`src/rtl/mandelbrot_iter_tracker.sv`:
```
// mandelbrot_iter_tracker: per-lane escape-iteration tracking with packed frame-buffer writeback
module mandelbrot_iter_tracker #(
  parameter int FMA_COUNT         = 12,
  parameter int DATA_WIDTH        = 16,
  parameter int FRAC_BITS         = 13,
  parameter int FB_ADDR_WIDTH     = 16,
  parameter int INSTRUCTION_WIDTH = 32
) (
  input  logic                            clk_in,
  input  logic                            rst_in,
  input  logic [0:INSTRUCTION_WIDTH-1]    instr_in,
  input  logic [15:0]                     reg_a_in,
  input  logic                            instr_valid_in,
  input  logic                            fma_result_valid_in,
  input  logic [FMA_COUNT*DATA_WIDTH-1:0] fma_x_in,
  input  logic [FMA_COUNT*DATA_WIDTH-1:0] fma_y_in,
  output logic [FB_ADDR_WIDTH-1:0]        fb_addr_out,
  output logic [FMA_COUNT*4-1:0]          fb_data_out,
  output logic                            fb_wr_out,
  output logic                            armed_out
);
  localparam logic [3:0] OP_OR   = 4'b1101;
  localparam logic [3:0] OP_SEND = 4'b1110;
  localparam int         TWO     = 1 << (FRAC_BITS + 1);
  logic [3:0]             iters [FMA_COUNT];
  logic [3:0]             iter_latch, or_val, lat;
  logic [15:0]            shifted;
  logic                   armed, wr, is_or, is_send, eval;
  logic [FMA_COUNT-1:0]   esc;
  logic [FMA_COUNT*4-1:0] packed_iters;
  always_comb begin
    is_or   = instr_valid_in && instr_in[0:3] == OP_OR;
    is_send = instr_valid_in && instr_in[0:3] == OP_SEND;
    shifted = reg_a_in >> 3;
    or_val  = shifted > 16'd14 ? 4'd14 : shifted[3:0];
    lat     = is_or ? or_val : iter_latch;
    eval    = fma_result_valid_in && (armed || is_or) && !is_send;
  end
  for (genvar i = 0; i < FMA_COUNT; i++) begin : g_lane
    logic signed [DATA_WIDTH-1:0] x, y;
    assign x = fma_x_in[i*DATA_WIDTH +: DATA_WIDTH];
    assign y = fma_y_in[i*DATA_WIDTH +: DATA_WIDTH];
    assign esc[i] = int'(x) >= TWO || int'(x) <= -TWO || int'(y) >= TWO || int'(y) <= -TWO;
    assign packed_iters[4*i +: 4] = iters[i];
  end
  always_ff @(posedge clk_in) begin
    if (rst_in) begin
      for (int i = 0; i < FMA_COUNT; i++) iters[i] <= 4'hF;
      iter_latch  <= '0;
      armed       <= 1'b0;
      wr          <= 1'b0;
      fb_addr_out <= '0;
      fb_data_out <= '0;
    end else begin
      wr <= is_send;
      if (is_send) begin
        fb_addr_out <= reg_a_in[FB_ADDR_WIDTH-1:0];
        fb_data_out <= packed_iters;
        for (int i = 0; i < FMA_COUNT; i++) iters[i] <= 4'hF;
        armed <= 1'b0;
      end else begin
        if (is_or) iter_latch <= or_val;
        if (eval) begin
          for (int i = 0; i < FMA_COUNT; i++)
            if (esc[i] && iters[i] == 4'hF) iters[i] <= lat;
          armed <= 1'b0;
        end else if (is_or) armed <= 1'b1;
      end
    end
  end
  // a reset landing in the write cycle suppresses the already-registered pulse
  assign fb_wr_out = wr & ~rst_in;
  assign armed_out = armed;
endmodule

```
`config.mk`:
```
export PLATFORM = asap7
export DESIGN_NAME = mandelbrot_iter_tracker
export DESIGN_NICKNAME = d
export VERILOG_FILES = /design/src/rtl/mandelbrot_iter_tracker.sv
export SDC_FILE = /design/constraint.sdc
export NUM_CORES = 1
export LEC_CHECK = 0
export BUFFER_PORTS_ARGS = -buffer_cell BUFx2_ASAP7_75t_R
export CAP_MARGIN = 20
export CORE_AREA = 1 1 16 16.2
export CORNER = WC
export DETAILED_ROUTE_END_ITERATION = 16
export DIE_AREA = 0 0 17 17.2
export PLACE_DENSITY = 0.75
export SLEW_MARGIN = 20
export SYNTH_ARGS = -nofsm -noshare
export SYNTH_HDL_FRONTEND = slang
export SYNTH_SLANG_ARGS = --single-unit
```
`constraint.sdc`:
```
# times in ps, capacitances in fF
create_clock -name clk_in -period 380 [get_ports clk_in]
set_input_delay 38 -clock clk_in [delete_from_list [all_inputs] [get_ports clk_in]]
set_output_delay 38 -clock clk_in [all_outputs]
set_load 1 [all_outputs]
```
==> results.ini, run 1 <==
[outcome]
run_status = finished, final reports clean

[timing]
worst_pin_slew_ps = 207
finClkSkew_ps = 7.27
achievable_frequency_ghz = 2.68
setup_viol_count_final = 0
post-route-min-period_ps = 373
final_critical_path_share_of_the_clock_period_pct = 98.3
rsz0062_at_grt = no
slew_viol_final = 0
timing.final.hold_violations = 0
slew_headroom_pct = 35.4
setup_slack_ps = 6.57

[flow_run]
reported_max_cap_violation_count = 0

[global_route]
maximum_number_of_pins_on_one_net_before_global_route_repair = 70
most_crowded_layer_after_global_routing = M2
sum_of_overflow_across_all_layers_after_global_routing = 0
grt_first_pass_wirelength_mm = 4.31
grt_pass1_vias = 8973
grt_util_all_layers_pct = 11.7
gr-usage-m2_pct = 22.3
use_m3_pct = 20.1
use_m4_pct = 9.98

[clocking]
cts.path.max_buffers = 2
cts_tree = done
clock_sinks = 118
cts_inserted_buffers = 17
cts.reportedPaths.clkPinSlew_ps = 21
cts-root-buf = BUFx4_ASAP7_75t_R
ctsHtreeMaxLevel = 4
clk-insertion-delay-late_ps = 121

[routing]
m4RoutedLength_um = 523
detailedRoute.firstPassIterationCount = 4
vias = 8742
wirelength_m2_um = 924
vias_per_cell = 6.84
drt_wl_total_mm = 2.88
first_iter_violations = 232
detail_route_m3_wl_mm = 1.18
routed_wire_length_per_instance_um = 2.25
detail-route-antenna-nets = 0
post-route-drc-count = 0

[power_and_ir_drop]
powerDensity_mw_per_mm2 = 5850
p_clk_share_pct = 45.4
sequential_group_share_of_total_power_pct = 39.2
vdd_ir_drop_max_mv = 3.42
cellInternalPower_mw = 0.605
comb_power_share_pct = 15.4
power_switching_share_pct = 21.3
p_leak_nw = 1710
total_switching_power_mw = 0.164
post-layout-total-power_mw = 0.771

[placed_design]
dp_worst_setup_slack_ps = -10.4
placement.io_buffers = 473
placedInstanceArea_um2 = 124
half_perimeter_wire_length_after_placement_mm = 2.37
gpl.final_weighted_congestion = 0.637

[layout]
antennaDiodeCount = 0
drive_above_1_share_pct = 61.1
fin_area_um2 = 132
layout.nets = 1592
relative_area_change_from_synthesis_to_final_layout_pct = 43.6

[critical_path]
end_kind = register
cp.arrival_ps = 482
start_kind = register
timing.setup.critical_path_class = reg -> reg
slowest_stage = OR4x2_ASAP7_75t_R
critical-path-max-stage-delay_ps = 90
path_cells = OA31x2 > OR4x2 > BUFx10 > OA33x2
critical_path_required_ps = 489
worst-path-max-fanout = 36

[synth]
number_of_synthesized_register_bits = 118
syn_inst = 720
syn_nets = 1156
synthesis.yosys.warnings = 1
netlist-cell-type-count = 27
seq_area_frac_synth_pct = 37.5
synth.avg_cell_area_um2 = 0.127
post_synth_instance_area_um2 = 91.7

[die]
die_height_um = 17.2
initial_core_util_pct = 40.6
row_count = 56
fp.dieArea_um2 = 292
die_width_um = 17
placeableCoreArea_um2 = 226
io_pins = 502

[hold_path]
worstHoldPathType = in -> reg

[state kept, by name, summed over array words and instances, names as in the netlist]
signal       flops
armed_out        1
fb_addr_out     16
fb_data_out     48
iter_latch       4
iters           48
wr               1
[cells in the final DEF, fill, tap and decap left out, types with 2 or more instances in the layout]
cell	n
BUFx4f_ASAP7_75t_R	4
AOI22x1_ASAP7_75t_R	12
OA33x2_ASAP7_75t_R	28
INVx3_ASAP7_75t_R	2
OR5x1_ASAP7_75t_R	35
DFFHQNx1_ASAP7_75t_R	118
BUFx10_ASAP7_75t_R	20
BUFx24_ASAP7_75t_R	2
OA21x2_ASAP7_75t_R	4
BUFx6f_ASAP7_75t_R	6
NAND2x1_ASAP7_75t_R	97
BUFx5_ASAP7_75t_R	2
OR3x1_ASAP7_75t_R	4
AO22x1_ASAP7_75t_R	3
AND2x2_ASAP7_75t_R	7
OA211x2_ASAP7_75t_R	75
BUFx3_ASAP7_75t_R	6
AO21x2_ASAP7_75t_R	9
OR2x2_ASAP7_75t_R	5
OR4x1_ASAP7_75t_R	75
XNOR2x2_ASAP7_75t_R	22
AOI211x1_ASAP7_75t_R	2
OA31x2_ASAP7_75t_R	10
INVx1_ASAP7_75t_R	102
BUFx2_ASAP7_75t_R	505
[layout make-up]
class	instances	area (um2)
Tap cell	112	3.27
Inverter	103	4.52
Timing Repair Buffer	519	38.6
Sequential cell	118	34.4
Clock buffer	27	5.39
Multi-Input combinational cell	397	45.3
Clock inverter	3	0.248
Fill cell	1172	94.4
[routing by layer]
layer  part of all wire, %  vias up
M1                       -     3436
M2                      32     4234
M3                      41      784
M4                      18      288
M5                     8.9        0
M6                       0        0
M7                       0        -
[synthesized netlist by cell type]
| cell type | number | area [um2] |
|---|---|---|
| AND2x2_ASAP7_75t_R | 7 | 0.612 |
| AND4x1_ASAP7_75t_R | 1 | 0.102 |
| AND5x1_ASAP7_75t_R | 1 | 0.117 |
| AO211x2_ASAP7_75t_R | 1 | 0.233 |
| AO21x1_ASAP7_75t_R | 1 | 0.0875 |
| AO21x2_ASAP7_75t_R | 9 | 0.919 |
| AO22x1_ASAP7_75t_R | 3 | 0.394 |
| AOI211x1_ASAP7_75t_R | 2 | 0.350 |
| AOI21x1_ASAP7_75t_R | 1 | 0.117 |
| AOI22x1_ASAP7_75t_R | 12 | 1.75 |
| BUFx2_ASAP7_75t_R | 96 | 7.00 |
| BUFx3_ASAP7_75t_R | 6 | 0.525 |
| DFFHQNx1_ASAP7_75t_R | 118 | 34.4 |
| INVx1_ASAP7_75t_R | 103 | 4.51 |
| NAND2x1_ASAP7_75t_R | 97 | 8.49 |
| NAND3x1_ASAP7_75t_R | 1 | 0.160 |
| NOR2x1_ASAP7_75t_R | 1 | 0.0875 |
| NOR3x2_ASAP7_75t_R | 1 | 0.292 |
| OA211x2_ASAP7_75t_R | 75 | 8.75 |
| OA21x2_ASAP7_75t_R | 4 | 0.408 |
| OA31x2_ASAP7_75t_R | 10 | 2.19 |
| OA33x2_ASAP7_75t_R | 28 | 4.08 |
| OR2x2_ASAP7_75t_R | 5 | 0.437 |
| OR3x1_ASAP7_75t_R | 4 | 0.350 |
| OR4x1_ASAP7_75t_R | 76 | 7.76 |
| OR5x1_ASAP7_75t_R | 35 | 4.08 |
| XNOR2x2_ASAP7_75t_R | 22 | 3.53 |
[power by group through the flow]
stage	Clock [mW]	Sequential, mW	Combinational [mW]
finish	0.350	0.302	0.119
global route	0.364	0.302	0.124
CTS	0.353	0.302	0.119
detailed placement	0	0.311	0.116
global placement	0	0.311	0.114
floorplan	0	0.311	0.0497
[through the flow]
stage                     setup TNS [ps]  hold WS, ps  instances  utilization, %
after floorplan                        0         48.1        720               -
after global placement             -56.7         74.8       1223            54.9
after detailed placement           -68.6         76.6       1223            54.9
after CTS                              0         2.74       1279            58.2
after global routing                   0         1.52       1279            58.2
final                                  0         8.13       1279            58.2
[logic make-up after synthesis]
kind of cell    Yosys count  synth area share, %
compound gates          146                 21.0
xor+xnor                 22                 3.85
buf+inv                 205                 13.1
flops                   118                 37.5
simple gates            229                 24.5
[timing repair]
| action | in CTS | in global routing |
|---|---|---|
| hold buffers | 26 | 0 |
| setup buffers | 0 | 0 |
| endpoints found under the setup margin | 0 | 10 |
| hold endpoints to repair | 16 | 0 |
| resized for setup | 0 | 2 |
[final timing paths]
kind                     from        endpoint  slack [ps]  depth (start not counted)
setup reg to reg    armed_out     iters[3][6]           7                          4
setup / recovery    armed_out     iters[3][6]           7                          4
hold reg to reg   iters[5][0]     iters[5][0]          86                          1
hold / removal    reg_a_in[4]  fb_addr_out[4]           8                          4
[critical path: cells and delay by family (launching register included)]
| kind | cells | cell delay [ps] |
|---|---|---|
| AO/OA/AOI/OAI | 2 | 118 |
| buffers and inverters | 1 | 55 |
| flip-flops | 1 | 81 |
| AND/OR/NAND/NOR | 1 | 90 |
Power figures use the tool's default switching activity.
==> inputs of run 2 (changes only) <==
--- a/config.mk
+++ b/config.mk
@@ -11,7 +11,9 @@
 export CORNER = WC
 export DETAILED_ROUTE_END_ITERATION = 16
 export DIE_AREA = 0 0 17 17.2
+export MAX_ROUTING_LAYER = M5
 export PLACE_DENSITY = 0.75
+export SETUP_SLACK_MARGIN = 30.0
 export SLEW_MARGIN = 20
 export SYNTH_ARGS = -nofsm -noshare
 export SYNTH_HDL_FRONTEND = slang
==> run 2 against run 1 <==
  * Sequential power barely moved
  * Cell count grew 0.31%
  * Global-route usage up 2.9 points
  * Die area is the same
  * Clock power grew 13%
  * Largest cell class unchanged
  * Sequential cell count stayed put
  * Critical path type unchanged
  * First-iteration DRC count increased by 23%
==> results.ini, run 2 (synthesis gave the netlist of run 1 again) <==
[outcome]
run_status = finished, final reports clean

[critical_path]
timing.setup.critical_path_class = reg -> reg
critical-path-max-stage-delay_ps = 79  ; -10 ps
end_kind = register
r2r-end = iters[2][7]
start_kind = register
slowest_stage = DFFHQNx1_ASAP7_75t_R
worst_setup_path_endpoint = iters[2][7]
worst-path-max-fanout = 36  ; unchanged
r2r_start = armed_out
cp.arrival_ps = 448  ; -34 ps
setup.reg_to_reg.worst_slack_ps = 42  ; +35 ps
crit_start = armed_out
critical_path_required_ps = 490  ; about the same
path_cells = OA31x2 > OR4x1 > BUFx6f > OA33x2
worst_r2r_path_depth = 4  ; unchanged

[global_route]
sum_of_overflow_across_all_layers_after_global_routing = 0  ; unchanged
grt_pass1_vias = 9212  ; +2.7%
maximum_number_of_pins_on_one_net_before_global_route_repair = 70  ; unchanged
grt_first_pass_wirelength_mm = 4.19  ; -2.8%
grt_util_all_layers_pct = 14.5  ; +2.9 points

[clocking]
clk-insertion-delay-late_ps = 123  ; about the same
cts_tree = done
cts.reportedPaths.clkPinSlew_ps = 23  ; +2 ps
cts.path.max_buffers = 2  ; unchanged
cts-root-buf = BUFx4_ASAP7_75t_R
clock_sinks = 118  ; unchanged
cts_inserted_buffers = 17  ; unchanged
ctsHtreeMaxLevel = 4  ; unchanged

[power_and_ir_drop]
powerDensity_mw_per_mm2 = 6160  ; +5.2%
vdd_ir_drop_max_mv = 3.98  ; +16%
p_leak_nw = 1740  ; +1.9%
post-layout-total-power_mw = 0.818  ; +6.2%

[timing]
post-route-min-period_ps = 338  ; -35.1 ps
timing.final.hold_violations = 0  ; unchanged
slew_headroom_pct = 50.6  ; +15 points
final_critical_path_share_of_the_clock_period_pct = 89.0  ; -9.2 points
slew_viol_final = 0  ; unchanged
achievable_frequency_ghz = 2.96  ; +10%
rsz0062_at_grt = no
timing.setup.tns_ps = 0  ; unchanged
worst_pin_slew_ps = 158  ; -48.6 ps
finClkSkew_ps = 7.98  ; +0.711 ps
setup_slack_ps = 41.7  ; +35.1 ps
holdWs_ps = 7.18  ; -0.944 ps
setup_viol_count_final = 0  ; unchanged

[die]
placeableCoreArea_um2 = 226  ; unchanged
initial_core_util_pct = 40.6  ; unchanged
io_pins = 502  ; unchanged
row_count = 56  ; unchanged
fp.dieArea_um2 = 292  ; unchanged
die_height_um = 17.2  ; unchanged
die_width_um = 17  ; unchanged

[routing]
detail-route-antenna-nets = 0  ; unchanged
first_iter_violations = 285  ; +23%
vias = 8692  ; -0.57%
post-route-drc-count = 0  ; unchanged
detailedRoute.firstPassIterationCount = 5  ; +1
vias_per_cell = 6.77  ; -0.88%
routed_wire_length_per_instance_um = 2.13  ; -5.2%
drt_wl_total_mm = 2.74  ; -4.9%

[layout]
mostFrequentLayoutCell = BUFx2_ASAP7_75t_R
mostFrequentLayoutCells = BUFx2_ASAP7_75t_R, DFFHQNx1_ASAP7_75t_R, INVx1_ASAP7_75t_R
antennaDiodeCount = 0  ; unchanged
drive_above_1_share_pct = 61.1  ; about the same
final_cells = 1283  ; +0.31%
reg_top3 = fb_data_out x48, iters x48, fb_addr_out x16
fillCellCount = 1185  ; +1.1%
relative_area_change_from_synthesis_to_final_layout_pct = 44.9
layout.nets = 1594  ; +0.13%

[hold_path]
worstHoldPathType = in -> reg

[placed_design]
placement.io_buffers = 473  ; unchanged
half_perimeter_wire_length_after_placement_mm = 2.23  ; -5.8%
place.detailed.instances = 1222  ; -0.082%
gpl.final_weighted_congestion = 0.723  ; +14%
dp_worst_setup_slack_ps = -10.6  ; -0.199 ps

[flow_run]
reported_max_cap_violation_count = 0  ; unchanged

==> run 2: changes by cell type in the layout (fill, tap and decap cells not counted), sizes merged <==
cell | before | now
INV | 106 | 112
BUF | 546 | 544
==> run 2: critical path, delay by kind of cell (launching register included) <==
family,cells,cell delay [ps]
AOI/OAI and AO/OA,2,121
DFF,1,79
and+or+nand+nor,1,62
buffers and inverters,1,48
==> run 2: per-layer routing <==
metal  routed length [um]  GRT usage [%]
M5                    291           7.04
M2                    904           22.3
M6                      0              -
M7                      0              -
M4                    393           6.11
M3                   1150           20.1
==> run 2: cell type report <==
| cell class | instances | area, um2 | area share [%] |
|---|---|---|---|
| multi-input cells | 397 | 45.3 | 34.1 |
| repair buffers | 521 | 38.9 | 29.2 |
| flip-flops and latches | 118 | 34.4 | 25.9 |
| clock buffers | 23 | 5.76 | 4.33 |
| inverters | 103 | 4.52 | 3.40 |
| well taps | 112 | 3.27 | 2.46 |
| clock inverters | 9 | 0.802 | 0.603 |
==> run 2: worst min path at each step <==
stage,start,endpoint,slack [ps],depth (start not counted)
CTS,reg_a_in[6],fb_addr_out[6],3,4
global placement,fma_result_valid_in,armed_out,75,3
global route,reg_a_in[6],fb_addr_out[6],3,4
finish,reg_a_in[4],fb_addr_out[4],7,4
detailed placement,fma_result_valid_in,armed_out,75,3
floorplan,fma_result_valid_in,armed_out,48,2
==> run 2: where the power goes <==
group | leakage [nW] | switching, mW | internal (mW)
Combinational | 1270 | 0.0434 | 0.0749
Sequential | 339 | 0.00326 | 0.298
Clock | 136 | 0.130 | 0.266
==> run 2: repair_timing <==
item	4_1_cts	5_1_grt
endpoints found under the hold margin	16	0
endpoints found under the setup margin	6	13
setup buffers	1	1
gates resized for setup	0	1
hold buffers	27	0
pin swaps	4	3
==> run 2: metrics by stage <==
stage,util [%],cell area [um2]
detailed placement,54.9,124
global route,58.8,133
floorplan,-,91.8
CTS,58.7,133
global placement,54.9,124
finish,58.8,133
==> inputs of run 3 (changes only) <==
--- a/config.mk
+++ b/config.mk
@@ -14,6 +14,7 @@
 export MAX_ROUTING_LAYER = M5
 export PLACE_DENSITY = 0.75
 export SETUP_SLACK_MARGIN = 30.0
+export SKIP_LAST_GASP = 1
 export SLEW_MARGIN = 20
 export SYNTH_ARGS = -nofsm -noshare
 export SYNTH_HDL_FRONTEND = slang
==> constraint.sdc (replaced) <==
# times in ps, capacitances in fF
create_clock -name clk_in -period 327 [get_ports clk_in]
set_input_delay 32.7 -clock clk_in [delete_from_list [all_inputs] [get_ports clk_in]]
set_output_delay 32.7 -clock clk_in [all_outputs]
set_load 1 [all_outputs]
==> run 3 against run 2 <==
  * The flow now finishes with violations (negative setup slack)
  * Wire length increased by 3.4%
  * Sequential power increased by 16%
  * Clock skew increased by 0.29 ps
  * Largest power group unchanged
  * Clock-buffer cell count decreased by 2
  * Die area unchanged
  * Clock power increased by 8.6%
  * Worst setup slack got worse by 54 ps
  * Worst hold slack improved by 5.5 ps
  * Sequential share of layout area decreased by 0.77 points
  * Cell count increased by 3.7%
  * Core utilization increased by 1.8 points
  * Fmax decreased by 0.37%
  * Highest routed layer unchanged
==> results.ini, run 3 (synthesis gave the netlist of run 1 again) <==
[critical_path]
r2r_start = armed_out
r2r-end = iters[1][6]
timing.setup.critical_path_class = reg -> reg
worst_r2r_path_depth = 4  ; unchanged
crit_start = armed_out
end_kind = register
setup.reg_to_reg.worst_slack_ps = -13  ; -54 ps
worst_setup_path_endpoint = iters[1][6]
critical_path_required_ps = 438  ; -52 ps
worst-path-max-fanout = 36  ; unchanged
cp.arrival_ps = 451  ; +3 ps
start_kind = register

[layout]
relative_area_change_from_synthesis_to_final_layout_pct = 49.3
sequential_cell_area_um2 = 34.4  ; unchanged
fin_area_um2 = 137  ; +3.1%
reg_top3 = fb_data_out x48, iters x48, fb_addr_out x16
antennaDiodeCount = 0  ; unchanged
drive_above_1_share_pct = 62.8  ; +1.7 points
fillCellCount = 1167  ; -1.5%
layout.nets = 1642  ; +3.0%
multi_input_comb_area_um2 = 45.3  ; unchanged
mostFrequentLayoutCell = BUFx2_ASAP7_75t_R
mostFrequentLayoutCells = BUFx2_ASAP7_75t_R, DFFHQNx1_ASAP7_75t_R, INVx1_ASAP7_75t_R
final_cells = 1331  ; +3.7%

[clocking]
ctsHtreeMaxLevel = 4  ; unchanged
clk-insertion-delay-late_ps = 124  ; +2 ps
cts-root-buf = BUFx4_ASAP7_75t_R
cts.reportedPaths.clkPinSlew_ps = 22  ; about the same
cts.path.max_buffers = 2  ; unchanged
clock_sinks = 118  ; unchanged
cts_tree = done
cts_inserted_buffers = 17  ; unchanged

[global_route]
grt_first_pass_wirelength_mm = 4.29  ; +2.4%
grt_pass1_vias = 9269  ; +0.62%
grt_util_all_layers_pct = 14.9  ; +0.33 points
maximum_number_of_pins_on_one_net_before_global_route_repair = 70  ; unchanged
sum_of_overflow_across_all_layers_after_global_routing = 0  ; unchanged

[outcome]
run_status = complete, but fails checks
violated_checks = negative setup slack

[routing]
vias_per_cell = 6.73  ; -0.63%
drt_wl_total_mm = 2.83  ; +3.4%
post-route-drc-count = 0  ; unchanged
vias = 8960  ; +3.1%
m4RoutedLength_um = 386  ; -1.8%
routed_wire_length_per_instance_um = 2.13  ; -0.33%
detailedRoute.firstPassIterationCount = 5  ; unchanged
wirelength_m2_um = 992  ; +9.7%
detail-route-antenna-nets = 0  ; unchanged
first_iter_violations = 201  ; -29%
detail_route_m3_wl_mm = 1.18  ; +2.5%

[placed_design]
placedInstanceArea_um2 = 126  ; +1.7%
gpl.final_weighted_congestion = 0.751  ; +3.8%
place.detailed.instances = 1242  ; +1.6%
placement.io_buffers = 473  ; unchanged
half_perimeter_wire_length_after_placement_mm = 2.33  ; +4.6%
dp_worst_setup_slack_ps = -40.8  ; -30.2 ps

[timing]
slew_viol_final = 0  ; unchanged
slew_headroom_pct = 52.4  ; +1.8 points
worst_pin_slew_ps = 152  ; -5.69 ps
achievable_frequency_ghz = 2.95  ; -0.37%
timing.final.hold_violations = 0  ; unchanged
rsz0062_at_grt = yes
finClkSkew_ps = 8.27  ; +0.287 ps
post-route-min-period_ps = 340  ; +1.24 ps
final_critical_path_share_of_the_clock_period_pct = 104  ; +15 points
setup_slack_ps = -12.5  ; -54.2 ps
setup_viol_count_final = 35  ; +35

[flow_run]
reported_max_cap_violation_count = 0  ; unchanged

[power_and_ir_drop]
powerDensity_mw_per_mm2 = 6760  ; +9.8%
p_leak_nw = 1870  ; +7.2%
vdd_ir_drop_max_mv = 3.53  ; -11%

[die]
fp.dieArea_um2 = 292  ; unchanged
die_width_um = 17  ; unchanged
io_pins = 502  ; unchanged
die_height_um = 17.2  ; unchanged
initial_core_util_pct = 40.6  ; unchanged
row_count = 56  ; unchanged
placeableCoreArea_um2 = 226  ; unchanged

[hold_path]
hold-path-cell-count = 4  ; unchanged
worstHoldPathType = in -> reg

-- run 3: cell count changes in the layout (fill, tap and decap cells not counted), moves of 2 or more --
cell / delta
INVx1_ASAP7_75t_R: -2
INVx5_ASAP7_75t_R: +3
INVx6_ASAP7_75t_R: -2
BUFx2_ASAP7_75t_R: +8
BUFx6f_ASAP7_75t_R: +8
INVx2_ASAP7_75t_R: +2
BUFx3_ASAP7_75t_R: +33
-- run 3: layer usage --
layer / up-vias / GRT usage, % / share of wire [%]
M7: - / - / 0
M6: 0 / - / 0
M5: 0 / 6.94 / 9.7
M4: 304 / 6.00 / 14
M3: 813 / 20.3 / 42
M2: 4305 / 23.7 / 35
M1: 3538 / - / -
-- run 3: cell type report --
cell class              count  area share, %
clock buffers              21           3.74
multi-input cells         397           33.1
inverters                 103           3.32
repair buffers            569           31.7
clock inverters            11          0.692
flip-flops and latches    118           25.1
well taps                 112           2.38
-- run 3: through the flow --
| step | power, mW | util (%) | hold WS (ps) | TNS (ps) |
|---|---|---|---|---|
| after floorplan | 0.420 | - | 42.8 | -2.05 |
| after global placement | 0.497 | 55.8 | 69.0 | -1413 |
| after detailed placement | 0.499 | 55.8 | 69.7 | -1412 |
| after CTS | 0.926 | 59.4 | 8.88 | -165 |
| after global routing | 0.948 | 60.6 | 6.38 | -526 |
| final | 0.926 | 60.6 | 12.7 | -296 |
-- run 3: worst min path at each step --
stage,to,from
finish,fb_addr_out[1],reg_a_in[1]
detailed placement,armed_out,fma_result_valid_in
CTS,fb_addr_out[0],reg_a_in[0]
global route,fb_addr_out[2],reg_a_in[2]
global placement,armed_out,fma_result_valid_in
floorplan,armed_out,fma_result_valid_in
-- run 3: critical path, stage by stage, from the launching register on --
cell and delay, ps:
DFFHQNx1_ASAP7_75t_R 82, OA31x2_ASAP7_75t_R 52, OR4x1_ASAP7_75t_R 65, BUFx6f_ASAP7_75t_R 47, OA33x2_ASAP7_75t_R 68
-- run 3: where the power goes --
group          leakage [nW]  total, mW  internal, mW  switching, mW
registers               339      0.351         0.347        0.00353
logic                  1410      0.144        0.0911         0.0517
clock network           124      0.431         0.278          0.153
total                  1870      0.926         0.715          0.209
-- run 3: repair_timing --
item | 4_1_cts | 5_1_grt
setup buffers | 1 | 29
endpoints found under the setup margin | 49 | 92
pin swaps | 3 | 0
gates cloned | 0 | 0
endpoints found under the hold margin | 16 | 0
hold buffers | 27 | 0
resized for setup | 0 | 33
